[config.mk]
export PLATFORM = asap7
export DESIGN_NAME = ctu_jtag_nstep_ctl
export DESIGN_NICKNAME = d
export VERILOG_FILES = /design/src/rtl/ctu_nstep_pkg.sv /design/src/rtl/ctu_jtag_dr_shreg.sv /design/src/rtl/ctu_jtag_nstep_ctl.sv
export SDC_FILE = /design/constraint.sdc
export NUM_CORES = 1
export LEC_CHECK = 0
export ABC_AREA = 1
export BUFFER_PORTS_ARGS = -buffer_cell BUFx3_ASAP7_75t_R
export CORE_ASPECT_RATIO = 1.75
export CORE_MARGIN = 0.75
export CORE_UTILIZATION = 57
export CORNER = TC
export CTS_BUF_LIST = BUFx16f_ASAP7_75t_R
export DETAILED_ROUTE_END_ITERATION = 10
export GPL_ROUTABILITY_DRIVEN = 0
export PLACE_DENSITY_LB_ADDON = 0.15
export REMOVE_ABC_BUFFERS = 1
export SLEW_MARGIN = 25
export SYNTH_ARGS = -nofsm -noshare
export SYNTH_HDL_FRONTEND = slang
export SYNTH_SLANG_ARGS = --single-unit
[constraint.sdc]
# times in ps, capacitances in fF
create_clock -name clk -period 290 [get_ports clk]
set_clock_uncertainty 20 [all_clocks]
set_input_delay 43.5 -clock clk [delete_from_list [all_inputs] [get_ports clk]]
set_output_delay 43.5 -clock clk [all_outputs]
set_load 2 [all_outputs]
[src/rtl/ctu_nstep_pkg.sv]
// ctu_nstep_pkg: shared states, data-register layout and domain encodings for the NSTEP controller
package ctu_nstep_pkg;
  typedef enum logic [1:0] {IDLE, HOLD, GAP} state_t;
  localparam int CNT_W = 4;
  localparam int DOM_W = 3;
  localparam int SR_W = CNT_W + DOM_W + 1;
  localparam int GO_BIT = SR_W - 1;
  localparam int DOM_LSB = CNT_W;
  localparam int CNT_LSB = 0;
  localparam logic [DOM_W-1:0] DOM_CMP = 3'b001;
  localparam logic [DOM_W-1:0] DOM_DRAM = 3'b010;
  localparam logic [DOM_W-1:0] DOM_JBUS = 3'b100;
endpackage

[src/rtl/ctu_jtag_dr_shreg.sv]
// ctu_jtag_dr_shreg: TAP data register with capture/shift and gated serial output
module ctu_jtag_dr_shreg
  import ctu_nstep_pkg::*;
#(
  parameter int W = SR_W
) (
  input  logic         clk,
  input  logic         rst_l,
  input  logic         en,
  input  logic         capture,
  input  logic         shift,
  input  logic         tdi,
  input  logic [W-1:0] cap,
  output logic [W-1:0] sr,
  output logic         tdo
);
  always_ff @(posedge clk) begin
    if (!rst_l) sr <= '0;
    else if (en && capture) sr <= cap;
    else if (en && shift) sr <= {tdi, sr[W-1:1]};
  end
  assign tdo = en & sr[0];
endmodule

[src/rtl/ctu_jtag_nstep_ctl.sv]
// ctu_jtag_nstep_ctl: TCK-domain NSTEP controller launching one stretched N-step request per update
module ctu_jtag_nstep_ctl
  import ctu_nstep_pkg::*;
#(
  parameter int VLD_HOLD = 16,
  parameter int GAP_CYC = 8,
  parameter int CNT_W = ctu_nstep_pkg::CNT_W,
  parameter int DOM_W = ctu_nstep_pkg::DOM_W
) (
  input  logic             clk,
  input  logic             io_pwron_rst_l,
  input  logic             instr_nstep,
  input  logic             capture_dr,
  input  logic             shift_dr,
  input  logic             update_dr,
  input  logic             tdi,
  output logic             nstep_tdo,
  output logic [CNT_W-1:0] jtag_nstep_count,
  output logic [DOM_W-1:0] jtag_nstep_domain,
  output logic             jtag_nstep_vld,
  output logic             nstep_busy,
  output logic             nstep_ovfl
);
  localparam int SW = CNT_W + DOM_W + 1;
  localparam int MX = VLD_HOLD > GAP_CYC ? VLD_HOLD : GAP_CYC;
  localparam int CW = $clog2(MX + 1);
  logic [SW-1:0] sr;
  state_t state, state_nx;
  logic [CW-1:0] ctr, ctr_nx;
  logic upd, go, req, acc;
  ctu_jtag_dr_shreg #(.W(SW)) u_shreg (
    .clk(clk), .rst_l(io_pwron_rst_l), .en(instr_nstep), .capture(capture_dr),
    .shift(shift_dr), .tdi(tdi), .cap({nstep_busy, jtag_nstep_domain, jtag_nstep_count}),
    .sr(sr), .tdo(nstep_tdo)
  );
  // update only counts when neither higher-priority strobe is active
  assign upd = instr_nstep & update_dr & ~capture_dr & ~shift_dr;
  assign go = sr[SW-1];
  assign req = upd & go & (|sr[CNT_W +: DOM_W]);
  assign acc = req & (state == IDLE);
  always_comb begin
    state_nx = state;
    ctr_nx = ctr;
    case (state)
      IDLE: if (acc) begin
        state_nx = HOLD;
        ctr_nx = CW'(VLD_HOLD - 1);
      end
      HOLD: if (ctr == '0) begin
        state_nx = GAP_CYC == 0 ? IDLE : GAP;
        ctr_nx = GAP_CYC == 0 ? '0 : CW'(GAP_CYC - 1);
      end else ctr_nx = ctr - 1'b1;
      GAP: if (ctr == '0) state_nx = IDLE;
           else ctr_nx = ctr - 1'b1;
      default: state_nx = IDLE;
    endcase
  end
  always_ff @(posedge clk) begin
    if (!io_pwron_rst_l) begin
      state <= IDLE;
      ctr <= '0;
      jtag_nstep_count <= '0;
      jtag_nstep_domain <= '0;
      jtag_nstep_vld <= 1'b0;
      nstep_busy <= 1'b0;
      nstep_ovfl <= 1'b0;
    end else begin
      state <= state_nx;
      ctr <= ctr_nx;
      jtag_nstep_vld <= state_nx == HOLD;
      nstep_busy <= state_nx != IDLE;
      if (acc) begin
        jtag_nstep_count <= sr[0 +: CNT_W];
        jtag_nstep_domain <= sr[CNT_W +: DOM_W];
      end
      if (upd && !go) nstep_ovfl <= 1'b0;
      else if (req && state != IDLE) nstep_ovfl <= 1'b1;
    end
  end
endmodule
==> qor_table.md, run 1 <==
| Parameter | Value |
|:---|:---|
| Site row count | 27 |
| Highest routed layer | M5 |
| Max H-tree Level | 1 |
| Slowest cell on the critical path | DFFHQNx1_ASAP7_75t_R |
| Int Pwr | 0.2485 mW |
| Quantity of gates resized following cts | 0 |
| Insertion delay to the later sink of the worst-skew pair | 36 ps |
| Slew at the pin closest to its max-slew limit | 134.0 ps |
| Number of ports placed on the die boundary | 18 |
| Core Footprint | 31.10 um^2 |
| Kind of end point of the critical path | flop |
| CTS Buf Count | 3 |
| Unrepaired setup endpoints after global routing | false |
| Worst-case headroom to the max-slew limit | 58.14% |
| Adder-Cell Fraction of Synth Area | 0% |
| Initial core utilization | 59.45% |
| Total die area | 52.44 um^2 |
| Routed M2 length | 98 um |
| Share of the synthesized area in compound gates (AO/OA/AOI/OAI) | 32.65% |
| Total setup buffers inserted after CTS | 0 |
| WHS | 10.16 ps |
| Count of buffers from port buffering | 17 |
| Netlist cell types | 18 |
| Fraction of the yosys area taken by sequential cells | 37.85% |
| Worst Setup Path Type | flop to flop |
| Setup Total Neg Slack | 0 ps |
| Detailed-placement wirelength estimate | 250.5 um |
| Maximum number of pins on one net before global-route repair | 19 |
| Power after layout | 0.3723 mW |
| Synth Cell Area | 18.49 um^2 |
| Synth-to-Final Area Change | 21.93% |
| Net switching fraction of the power | 33.24% |
| Combinational share of power | 36.2% |
| Number of clock sinks | 24 |
| Non-Filler Cell Area, Final | 22.54 um^2 |
| Least setup slack across all paths after layout | 37.75 ps |
| Filler cell count | 187 |
| Status | complete, no violations |
| Pins over their slew limit | 0 |
| Seq cells post-synth | 24 |
| Number of global-route vias before repair | 1,242 |
| Remaining antenna violation count after routing | 0 |
| Post-synthesis instance total | 145 |
| Maximum vdd ir drop | 7.540 mV |
| Biggest fanout along the worst timing path | 4 |
| Fin nets | 174 |
| Cells traversed along the worst timing path | NAND2x2 > NOR2x2 > AOI21x1 > INVx3 > OAI21x1 > NOR2x2 > AOI21x1 |
| Required @ worst endpoint | 293 ps |
| Reg-to-reg setup timing slack | 38 ps |
| Sequential share of power | 35.8% |
| GRT overflow | 0 |
| Static leakage power | 19.05 nW |
| Warning count from the yosys run | 1 |
| Maximum frequency from static timing analysis | 3964 MHz |
| Final period util | 86.98% |
| Minimum period implied by the final worst setup slack | 252.3 ps |
| Antenna cell count | 0 |
| Via total after detailed routing | 1,203 |
| Crit path buffers/inverters | 1 |
| Number of vias per cell | 5.493 |
| Max-cap check violation count | 0 |
| Data arrival time of the worst path | 256 ps |
| Mean post-synth cell area | 0.1275 um^2 |
| M3 routed WL | 181 um |
| Placed standard-cell area | 21.58 um^2 |
| Peak per-stage delay on the critical path | 69 ps |
| Cell total after placement | 216 |
| Power Density | 16,520 nW/um^2 |
| Fin. Hold Viols | 0 |
| Clock tree root buffer cell | BUFx16f_ASAP7_75t_R |
| Number of detailed-routing iterations run before antenna repair | 2 |
| Routed wire length | 301 um |
| Final setup vio count | 0 |
| Width of the chip | 5.805 um |
| Routed wire length on M4 | 10 um |
| Startpoint type of the worst setup path | flop |
| Worst min-delay path class | input pin to flop |
| Final Non-Filler Cells | 219 |
| Max clock buf depth | 2 |
| Wire length per cell after detailed routing | 1.374 um |
| Combinational family with the most area after synthesis | compound AO/OA/AOI/OAI gates |
| DRC violation count after routing | 0 |
| 1st-iter DRT viols | 13 |
| Die boundary height | 9.034 um |
| Worst-path clk slew | 10 ps |
| Largest delay contributor family on the critical path | simple AND/OR/NAND/NOR gates |
| Share of layout cells above drive strength 1 | 25.45% |
| Area fraction in and, or, nand and nor cells after synthesis | 17.98% |
| Cts hold-fix bufs | 0 |
| Clock tree from TritonCTS | built |
| Share of the core filled with cells in the final layout | 72.48% |
| Switching power of the nets | 0.1238 mW |
| Wire length of the first global-routing pass | 523 um |
| Clock network power share | 28.1% |
| Global router's overall resource usage | 7.958% |
| Parity-gate share of the synthesized area counting xor and xnor cells | 3.470% |
| Worst slack at placement | 31.82 ps |
-- power by group through the flow --
stage	Combinational, mW	Clock, mW	Sequential (mW)
floorplan	0.116	0	0.136
global placement	0.133	0	0.135
detailed placement	0.135	0	0.136
CTS	0.136	0.106	0.133
global route	0.142	0.109	0.134
finish	0.135	0.104	0.133
-- Yosys cell counts (all sizes together) --
master	n	share of area (%)
DFFHQN	24	38
AND3	2	0.95
XOR2	4	3.5
OAI21	7	4.4
AOI21	23	15
AO22	8	5.7
OR2	1	0.47
AO21	17	8.0
AND2	3	1.4
INV	29	7.3
BUF	2	0.79
NAND2	10	5.7
NOR2	13	7.7
NAND3	2	1.7
-- final timing paths --
kind,to,depth (start not counted),start
max,ctr[1],7,ctr[1]
max reg2reg,ctr[1],7,ctr[1]
min,ctr[0],3,io_pwron_rst_l
min reg2reg,jtag_nstep_count[3],1,u_shreg.sr[3]
-- area by class of cell --
type                       instances  area, um^2  area share (%)
sequential                        24       6.998           31.05
inverter                          29       1.341           5.951
multi-input combinational         90       10.00           44.37
tap                               54       1.575           6.986
timing repair buffer              19       1.662           7.374
clock buffer                       3      0.9623           4.269
-- cells by family (layout without fill, tap and decap cells) --
logic type | count (synthesis) | in the layout
buffers and inverters | 31 | 51
XOR/XNOR | 4 | 4
AND/OR/NAND/NOR | 31 | 31
AO/OA/AOI/OAI | 55 | 55
flip-flops | 24 | 24
-- sequential cells by signal (all words and copies together), names as in the netlist --
register,count
u_shreg.sr,8
state,2
nstep_ovfl,1
nstep_busy,1
jtag_nstep_domain,3
jtag_nstep_count,4
ctr,5
-- routing by layer --
| layer | global-route usage, % | vias to the layer above |
|---|---|---|
| M1 | - | 511 |
| M2 | 12.98 | 654 |
| M3 | 19.98 | 25 |
| M4 | 2.190 | 13 |
| M5 | 2.876 | 0 |
| M6 | 0 | 0 |
| M7 | 0 | - |
-- placed cells by master (no fill, tap or decap), types with 2 or more instances in the layout --
cell type and n:
AOI21x1_ASAP7_75t_R 23, NAND2x2_ASAP7_75t_R 3, XOR2x2_ASAP7_75t_R 4, DFFHQNx1_ASAP7_75t_R 24, NOR2x1_ASAP7_75t_R 8, AND2x2_ASAP7_75t_R 3, BUFx16f_ASAP7_75t_R 3, NAND2x1_ASAP7_75t_R 7
AND3x1_ASAP7_75t_R 2, AO21x1_ASAP7_75t_R 17, NAND3x1_ASAP7_75t_R 2, OAI21x1_ASAP7_75t_R 7, INVx2_ASAP7_75t_R 3, BUFx3_ASAP7_75t_R 19, INVx1_ASAP7_75t_R 25, NOR2x2_ASAP7_75t_R 5
AO22x1_ASAP7_75t_R 8
-- worst register-to-register path, stage by stage (launching register included) --
cell                  delay [ps]
DFFHQNx1_ASAP7_75t_R          69
NAND2x2_ASAP7_75t_R           28
NOR2x2_ASAP7_75t_R            21
AOI21x1_ASAP7_75t_R           28
INVx3_ASAP7_75t_R             16
OAI21x1_ASAP7_75t_R           16
NOR2x2_ASAP7_75t_R            25
AOI21x1_ASAP7_75t_R           16
Note: power is estimated with default switching activity, not from simulation.
==> run 2: changes to the inputs <==
--- a/config.mk
+++ b/config.mk
@@ -7,7 +7,7 @@
 export LEC_CHECK = 0
 export ABC_AREA = 1
 export BUFFER_PORTS_ARGS = -buffer_cell BUFx3_ASAP7_75t_R
-export CORE_ASPECT_RATIO = 1.75
+export CORE_ASPECT_RATIO = 1.2
 export CORE_MARGIN = 0.75
 export CORE_UTILIZATION = 57
 export CORNER = TC
@@ -15,7 +15,6 @@
 export DETAILED_ROUTE_END_ITERATION = 10
 export GPL_ROUTABILITY_DRIVEN = 0
 export PLACE_DENSITY_LB_ADDON = 0.15
-export REMOVE_ABC_BUFFERS = 1
 export SLEW_MARGIN = 25
 export SYNTH_ARGS = -nofsm -noshare
 export SYNTH_HDL_FRONTEND = slang
==> constraint.sdc (replaced) <==
# times in ps, capacitances in fF
create_clock -name clk -period 290 [get_ports clk]
set_clock_uncertainty 20 [all_clocks]
set_input_delay 29 -clock clk [delete_from_list [all_inputs] [get_ports clk]]
set_output_delay 29 -clock clk [all_outputs]
set_load 2 [all_outputs]
==> qor_table.md, run 2 (synthesis results as in run 1) <==
| Parameter | Value | Change |
|:---|:---|:---|
| Leading cell type in the layout, fill and taps excluded | INVx1_ASAP7_75t_R | unchanged |
| Number of detailed-routing iterations run before antenna repair | 4 | was 2 |
| Share of the core filled with cells in the final layout | 72.40% | was 72.48% |
| Initial core utilization | 60.04% | was 59.45% |
| Count of buffers from port buffering | 17 | unchanged |
| Setup Total Neg Slack | 0 ps | unchanged |
| Total die area | 51.83 um^2 | was 52.44 um^2 |
| Combinational share of power | 35.4% | was 36.2% |
| Die boundary height | 7.738 um | was 9.034 um |
| Maximum frequency from static timing analysis | 3961 MHz | was 3964 MHz |
| Least setup slack across all paths after layout | 37.55 ps | was 37.75 ps |
| Net switching fraction of the power | 33.30% | was 33.24% |
| DRC violation count after routing | 0 | unchanged |
| Maximum number of pins on one net before global-route repair | 21 | was 19 |
| Clock network power share | 29.0% | was 28.1% |
| Site row count | 22 | was 27 |
| Wire length per cell after detailed routing | 1.376 um | was 1.374 um |
| GRT overflow | 0 | unchanged |
| Sequential share of power | 35.6% | was 35.8% |
| Pins over their slew limit | 0 | unchanged |
| Largest delay contributor family on the critical path | simple AND/OR/NAND/NOR gates | unchanged |
| Switching power of the nets | 0.1244 mW | was 0.1238 mW |
| Routed M2 length | 104 um | was 98 um |
| Final period util | 87.05% | was 86.98% |
| Status | complete, no violations | unchanged |
| Width of the chip | 6.698 um | was 5.805 um |
| Registers with the most flip-flops | u_shreg.sr (8), ctr (5), jtag_nstep_count (4) | unchanged |
| Static leakage power | 19.07 nW | was 19.05 nW |
| Fin. Hold Viols | 0 | unchanged |
| Highest-count cells in the layout ignoring fill and taps | INVx1_ASAP7_75t_R (25), DFFHQNx1_ASAP7_75t_R (24), AOI21x1_ASAP7_75t_R (23) | unchanged |
| Slowest cell on the critical path | DFFHQNx1_ASAP7_75t_R | unchanged |
| Startpoint type of the worst setup path | flop | unchanged |
| Clock tree root buffer cell | BUFx16f_ASAP7_75t_R | unchanged |
| Final setup vio count | 0 | unchanged |
| Antenna cell count | 0 | unchanged |
| Data arrival time of the worst path | 257 ps | was 256 ps |
| CTS Buf Count | 3 | unchanged |
| Int Pwr | 0.2491 mW | was 0.2485 mW |
| Worst slack at placement | 31.71 ps | was 31.82 ps |
| Insertion delay to the later sink of the worst-skew pair | 37 ps | was 36 ps |
| Global router's overall resource usage | 7.826% | was 7.958% |
| Number of ports placed on the die boundary | 18 | unchanged |
| Worst-case headroom to the max-slew limit | 51.44% | was 58.14% |
| Minimum period implied by the final worst setup slack | 252.4 ps | was 252.3 ps |
| Cells traversed along the worst timing path | NAND2x2 > NOR2x2 > AOI21x1 > INVx3 > OAI21x1 > NOR2x2 > AOI21x1 | unchanged |
| 1st-iter DRT viols | 23 | was 13 |
| Crit path buffers/inverters | 1 | unchanged |
| Number of global-route vias before repair | 1,242 | unchanged |
| Power Density | 16,760 nW/um^2 | was 16,520 nW/um^2 |
| Required @ worst endpoint | 294 ps | was 293 ps |
| Syn Nets | 152 |  |
| Maximum vdd ir drop | 11.05 mV | was 7.540 mV |
| Remaining antenna violation count after routing | 0 | unchanged |
| Detailed-placement wirelength estimate | 225.3 um | was 250.5 um |
| Peak per-stage delay on the critical path | 70 ps | was 69 ps |
| Max H-tree Level | 1 | unchanged |
| Max-cap check violation count | 0 | unchanged |
| Fin nets | 174 | unchanged |
| Wire length of the first global-routing pass | 511 um | was 523 um |
| Total setup buffers inserted after CTS | 0 | unchanged |
| Synth-to-Final Area Change | 20.59% | was 21.93% |
| Share of layout cells above drive strength 1 | 25.90% | was 25.45% |
| WHS | 12.76 ps | was 10.16 ps |
| Core Footprint | 30.79 um^2 | was 31.10 um^2 |
| Slew at the pin closest to its max-slew limit | 155.4 ps | was 134.0 ps |
| Via total after detailed routing | 1,166 | was 1,203 |
| Flip-flop count of the largest register, all copies and words added | 8 | unchanged |
| Worst min-delay path class | input pin to flop | unchanged |
| Number of vias per cell | 5.552 | was 5.493 |
| Number of clock sinks | 24 | unchanged |
| Routed wire length on M4 | 11 um | was 10 um |
| M3 routed WL | 162 um | was 181 um |
| Kind of end point of the critical path | flop | unchanged |
| Routed wire length | 289 um | was 301 um |
| Worst-path clk slew | 12 ps | was 10 ps |
| Max clock buf depth | 2 | unchanged |
| Reg with most FFs | u_shreg.sr | unchanged |
| Worst Setup Path Type | flop to flop | unchanged |
| Unrepaired setup endpoints after global routing | false | unchanged |
| Clock tree from TritonCTS | built | unchanged |
| Biggest fanout along the worst timing path | 4 | unchanged |
run 2: cell count changes in the layout (fill, tap and decap cells not counted), sizes merged:
| cell | delta |
|---|---|
| INV | +1 |
run 2: power by group through the flow:
stage | clock network (mW) | registers [mW] | logic (mW)
floorplan | 0 | 0.136 | 0.116
global placement | 0 | 0.135 | 0.132
detailed placement | 0 | 0.136 | 0.133
CTS | 0.109 | 0.133 | 0.134
global route | 0.112 | 0.134 | 0.140
finish | 0.108 | 0.133 | 0.132
run 2: path summary, 6_finish.rpt:
kind | endpoint | slack [ps] | depth (start not counted) | startpoint
hold / removal | u_shreg.sr[7] | 13 | 4 | tdi
hold reg to reg | jtag_nstep_count[2] | 36 | 1 | u_shreg.sr[2]
setup reg to reg | ctr[1] | 38 | 7 | ctr[1]
setup / recovery | ctr[1] | 38 | 7 | ctr[1]
run 2: area by class of cell:
| cell class | instances | area, um^2 |
|---|---|---|
| Multi-Input combinational cell | 90 | 10.00 |
| Clock inverter | 1 | 0.05832 |
| Fill cell | 168 | 8.500 |
| Timing Repair Buffer | 19 | 1.648 |
| Inverter | 29 | 1.341 |
| Sequential cell | 24 | 6.998 |
| Tap cell | 44 | 1.283 |
| Clock buffer | 3 | 0.9623 |
run 2: timing repair:
action / 4_1_cts / 5_1_grt
hold endpoints to repair: 3 / 0
hold buffers: 1 / 0
gates resized for setup: 0 / 0
run 2: worst register-to-register path: stages, from the launching register on:
cell and delay [ps]:
DFFHQNx1_ASAP7_75t_R 70, NAND2x2_ASAP7_75t_R 28, NOR2x2_ASAP7_75t_R 21, AOI21x1_ASAP7_75t_R 29, INVx3_ASAP7_75t_R 17, OAI21x1_ASAP7_75t_R 16
NOR2x2_ASAP7_75t_R 24, AOI21x1_ASAP7_75t_R 16
run 2: through the flow:
stage	power [mW]	area, um^2	std cells
2_1_floorplan	0.2521	18.49	145
3_3_place_gp	0.2674	21.20	205
3_5_place_dp	0.2685	21.20	205
4_1_cts	0.3762	22.29	210
5_1_grt	0.3862	22.29	210
6_report	0.3735	22.29	210
run 2: per-layer routing:
| layer | GRT usage (%) | share of wire, % |
|---|---|---|
| M7 | 0 | 0 |
| M2 | 14.67 | 36 |
| M4 | 1.952 | 3.8 |
| M5 | 2.623 | 3.8 |
| M6 | 0 | 0 |
| M3 | 18.16 | 56 |
==> run 3: changes to the inputs <==
--- a/config.mk
+++ b/config.mk
@@ -7,9 +7,12 @@
 export LEC_CHECK = 0
 export ABC_AREA = 1
 export BUFFER_PORTS_ARGS = -buffer_cell BUFx3_ASAP7_75t_R
+export CAP_MARGIN = 20
+export CELL_PAD_IN_SITES_DETAIL_PLACEMENT = 0
+export CELL_PAD_IN_SITES_GLOBAL_PLACEMENT = 1
 export CORE_ASPECT_RATIO = 1.2
 export CORE_MARGIN = 0.75
-export CORE_UTILIZATION = 57
+export CORE_UTILIZATION = 45
 export CORNER = TC
 export CTS_BUF_LIST = BUFx16f_ASAP7_75t_R
 export DETAILED_ROUTE_END_ITERATION = 10
==> qor_table.md, run 3 (synthesis results as in run 1) <==
| Parameter | Value | Change |
|:---|:---|:---|
| Peak per-stage delay on the critical path | 70 ps | about the same |
| CTS Buf Count | 3 | unchanged |
| Worst Setup Path Type | flop to flop | unchanged |
| Worst-path clk slew | 11 ps | was 12 ps |
| Slew at the pin closest to its max-slew limit | 137.5 ps | was 155.4 ps |
| Final setup vio count | 0 | unchanged |
| Die boundary height | 8.521 um | was 7.738 um |
| Reg with most FFs | u_shreg.sr | unchanged |
| Max clock buf depth | 2 | unchanged |
| DRC violation count after routing | 0 | unchanged |
| Reg-to-reg critical path endpoint | ctr[0] | was ctr[1] |
| Setup Total Neg Slack | 0 ps | unchanged |
| Routed wire length on M4 | 13 um | was 11 um |
| Worst reg-to-reg path cell count | 7 | unchanged |
| Non-Filler Cell Area, Final | 22.56 um^2 | was 22.29 um^2 |
| Via total after detailed routing | 1,204 | was 1,166 |
| Wire length of the first global-routing pass | 510 um | was 511 um |
| Final period util | 86.55% | was 87.05% |
| Clock tree from TritonCTS | built | unchanged |
| Maximum frequency from static timing analysis | 3984 MHz | was 3961 MHz |
| Initial core utilization | 46.96% | was 60.04% |
| Capture point of the worst path | ctr[0] | was ctr[1] |
| Cell total after placement | 212 | was 205 |
| Cells traversed along the worst timing path | NAND2x2 > NOR2x2 > AOI21x1 > INVx3 > OAI21x1 > NOR2x2 > AOI21x1 | unchanged |
| Slowest cell on the critical path | DFFHQNx1_ASAP7_75t_R | unchanged |
| Max-cap check violation count | 0 | unchanged |
| Total setup buffers inserted after CTS | 0 | unchanged |
| Leading cell type in the layout, fill and taps excluded | INVx1_ASAP7_75t_R | unchanged |
| Fin. Hold Viols | 0 | unchanged |
| Worst R2R Start | ctr[1] | unchanged |
| Maximum vdd ir drop | 8.212 mV | was 11.05 mV |
| Share of layout cells above drive strength 1 | 26.35% | was 25.90% |
| Total die area | 62.64 um^2 | was 51.83 um^2 |
| Wire length per cell after detailed routing | 1.327 um | was 1.376 um |
| Syn Nets | 152 | unchanged |
| Final Non-Filler Cells | 217 | was 210 |
| Max H-tree Level | 1 | unchanged |
| Routed M2 length | 116 um | was 104 um |
| Startpoint type of the worst setup path | flop | unchanged |
| GRT overflow | 0 | unchanged |
| Reg-to-reg setup timing slack | 39 ps | was 38 ps |
| Minimum period implied by the final worst setup slack | 251.0 ps | was 252.4 ps |
| Logic depth of the worst path, buffers included | 7 | unchanged |
| Registers with the most flip-flops | u_shreg.sr (8), ctr (5), jtag_nstep_count (4) | unchanged |
| Width of the chip | 7.351 um | was 6.698 um |
| Count of buffers from port buffering | 17 | unchanged |
| Number of ports placed on the die boundary | 18 | unchanged |
| Global router's overall resource usage | 6.689% | was 7.826% |
| Placed standard-cell area | 21.46 um^2 | was 21.20 um^2 |
| Detailed-placement wirelength estimate | 231.9 um | was 225.3 um |
| Site row count | 25 | was 22 |
| Static leakage power | 19.17 nW | was 19.07 nW |
| Crit path buffers/inverters | 1 | unchanged |
| Data arrival time of the worst path | 256 ps | was 257 ps |
| Antenna cell count | 0 | unchanged |
| Worst min-delay path class | input pin to flop | unchanged |
| Maximum number of pins on one net before global-route repair | 19 | was 21 |
| Core Footprint | 39.37 um^2 | was 30.79 um^2 |
| Number of detailed-routing iterations run before antenna repair | 2 | was 4 |
| Number of clock sinks | 24 | unchanged |
| Largest delay contributor family on the critical path | simple AND/OR/NAND/NOR gates | unchanged |
| Unrepaired setup endpoints after global routing | false | unchanged |
| Setup crit start | ctr[1] | unchanged |
| 1st-iter DRT viols | 13 | was 23 |
| Remaining antenna violation count after routing | 0 | unchanged |
| Kind of end point of the critical path | flop | unchanged |
| Biggest fanout along the worst timing path | 4 | unchanged |
| Fin nets | 175 | was 174 |
| Worst-case headroom to the max-slew limit | 57.02% | was 51.44% |
| Number of global-route vias before repair | 1,208 | was 1,242 |
| Status | complete, no violations | unchanged |
| Power Density | 16,620 nW/um^2 | was 16,760 nW/um^2 |
| M3 routed WL | 150 um | was 162 um |
| Clock tree root buffer cell | BUFx16f_ASAP7_75t_R | unchanged |
| Routed wire length | 288 um | was 289 um |
| Synth-to-Final Area Change | 22.01% | was 20.59% |
| Insertion delay to the later sink of the worst-skew pair | 37 ps | about the same |
| Pins over their slew limit | 0 | unchanged |
| Flip-flop count of the largest register, all copies and words added | 8 | unchanged |
| Number of vias per cell | 5.548 | was 5.552 |
| Highest-count cells in the layout ignoring fill and taps | INVx1_ASAP7_75t_R (25), DFFHQNx1_ASAP7_75t_R (24), AOI21x1_ASAP7_75t_R (23) | unchanged |
| Required @ worst endpoint | 295 ps | was 294 ps |
## run 3: how the worst min path moves through the flow
stage	from	endpoint	slack [ps]	cells after the start
global route	tdi	u_shreg.sr[7]	13	4
global placement	io_pwron_rst_l	ctr[0]	35	3
floorplan	io_pwron_rst_l	ctr[0]	9	2
detailed placement	io_pwron_rst_l	ctr[0]	35	3
CTS	tdi	u_shreg.sr[7]	12	4
finish	tdi	u_shreg.sr[7]	12	4
## run 3: what timing repair did
item                                    in CTS  in global routing
resized for setup                            0                  0
endpoints found under the setup margin       0                  0
hold endpoints to repair                     3                  0
hold buffers                                 1                  0
## run 3: report_power, final
part	internal, mW	switching, mW	total, mW
clock network	0.0726	0.0362	0.109
registers	0.120	0.0130	0.133
logic	0.0569	0.0763	0.133
total	0.249	0.126	0.375
## run 3: per-layer routing
layer	share of wire [%]	vias to the layer above	global-route usage, %
M7	0	-	0
M1	-	514	-
M4	4.5	13	1.739
M6	0	0	0
M3	52	39	14.36
M5	2.8	0	2.525
M2	40	638	13.63
## run 3: stage by stage
step           total power [mW]  hold WS [ps]  setup WS, ps  util [%]
3_3_place_gp             0.2686         34.77         36.13     54.52
3_5_place_dp             0.2693         34.90         31.79     54.52
5_1_grt                  0.3878         12.81         26.12     57.30
4_1_cts                  0.3766         11.94         37.51     57.30
2_1_floorplan            0.2521         9.461         35.29         -
6_report                 0.3749         12.41         38.99     57.30
## run 3: layout make-up
class | count | area (um^2)
multi-input cells | 90 | 10.00
fillers | 226 | 16.81
clock buffers | 3 | 0.9623
well taps | 50 | 1.458
flip-flops and latches | 24 | 6.998
repair buffers | 20 | 1.735
clock inverters | 1 | 0.05832
inverters | 29 | 1.341
## run 3: worst min-delay path: stages
cell and delay (ps):
BUFx3_ASAP7_75t_R 14, INVx1_ASAP7_75t_R 6, AO22x1_ASAP7_75t_R 23, AOI21x1_ASAP7_75t_R 9
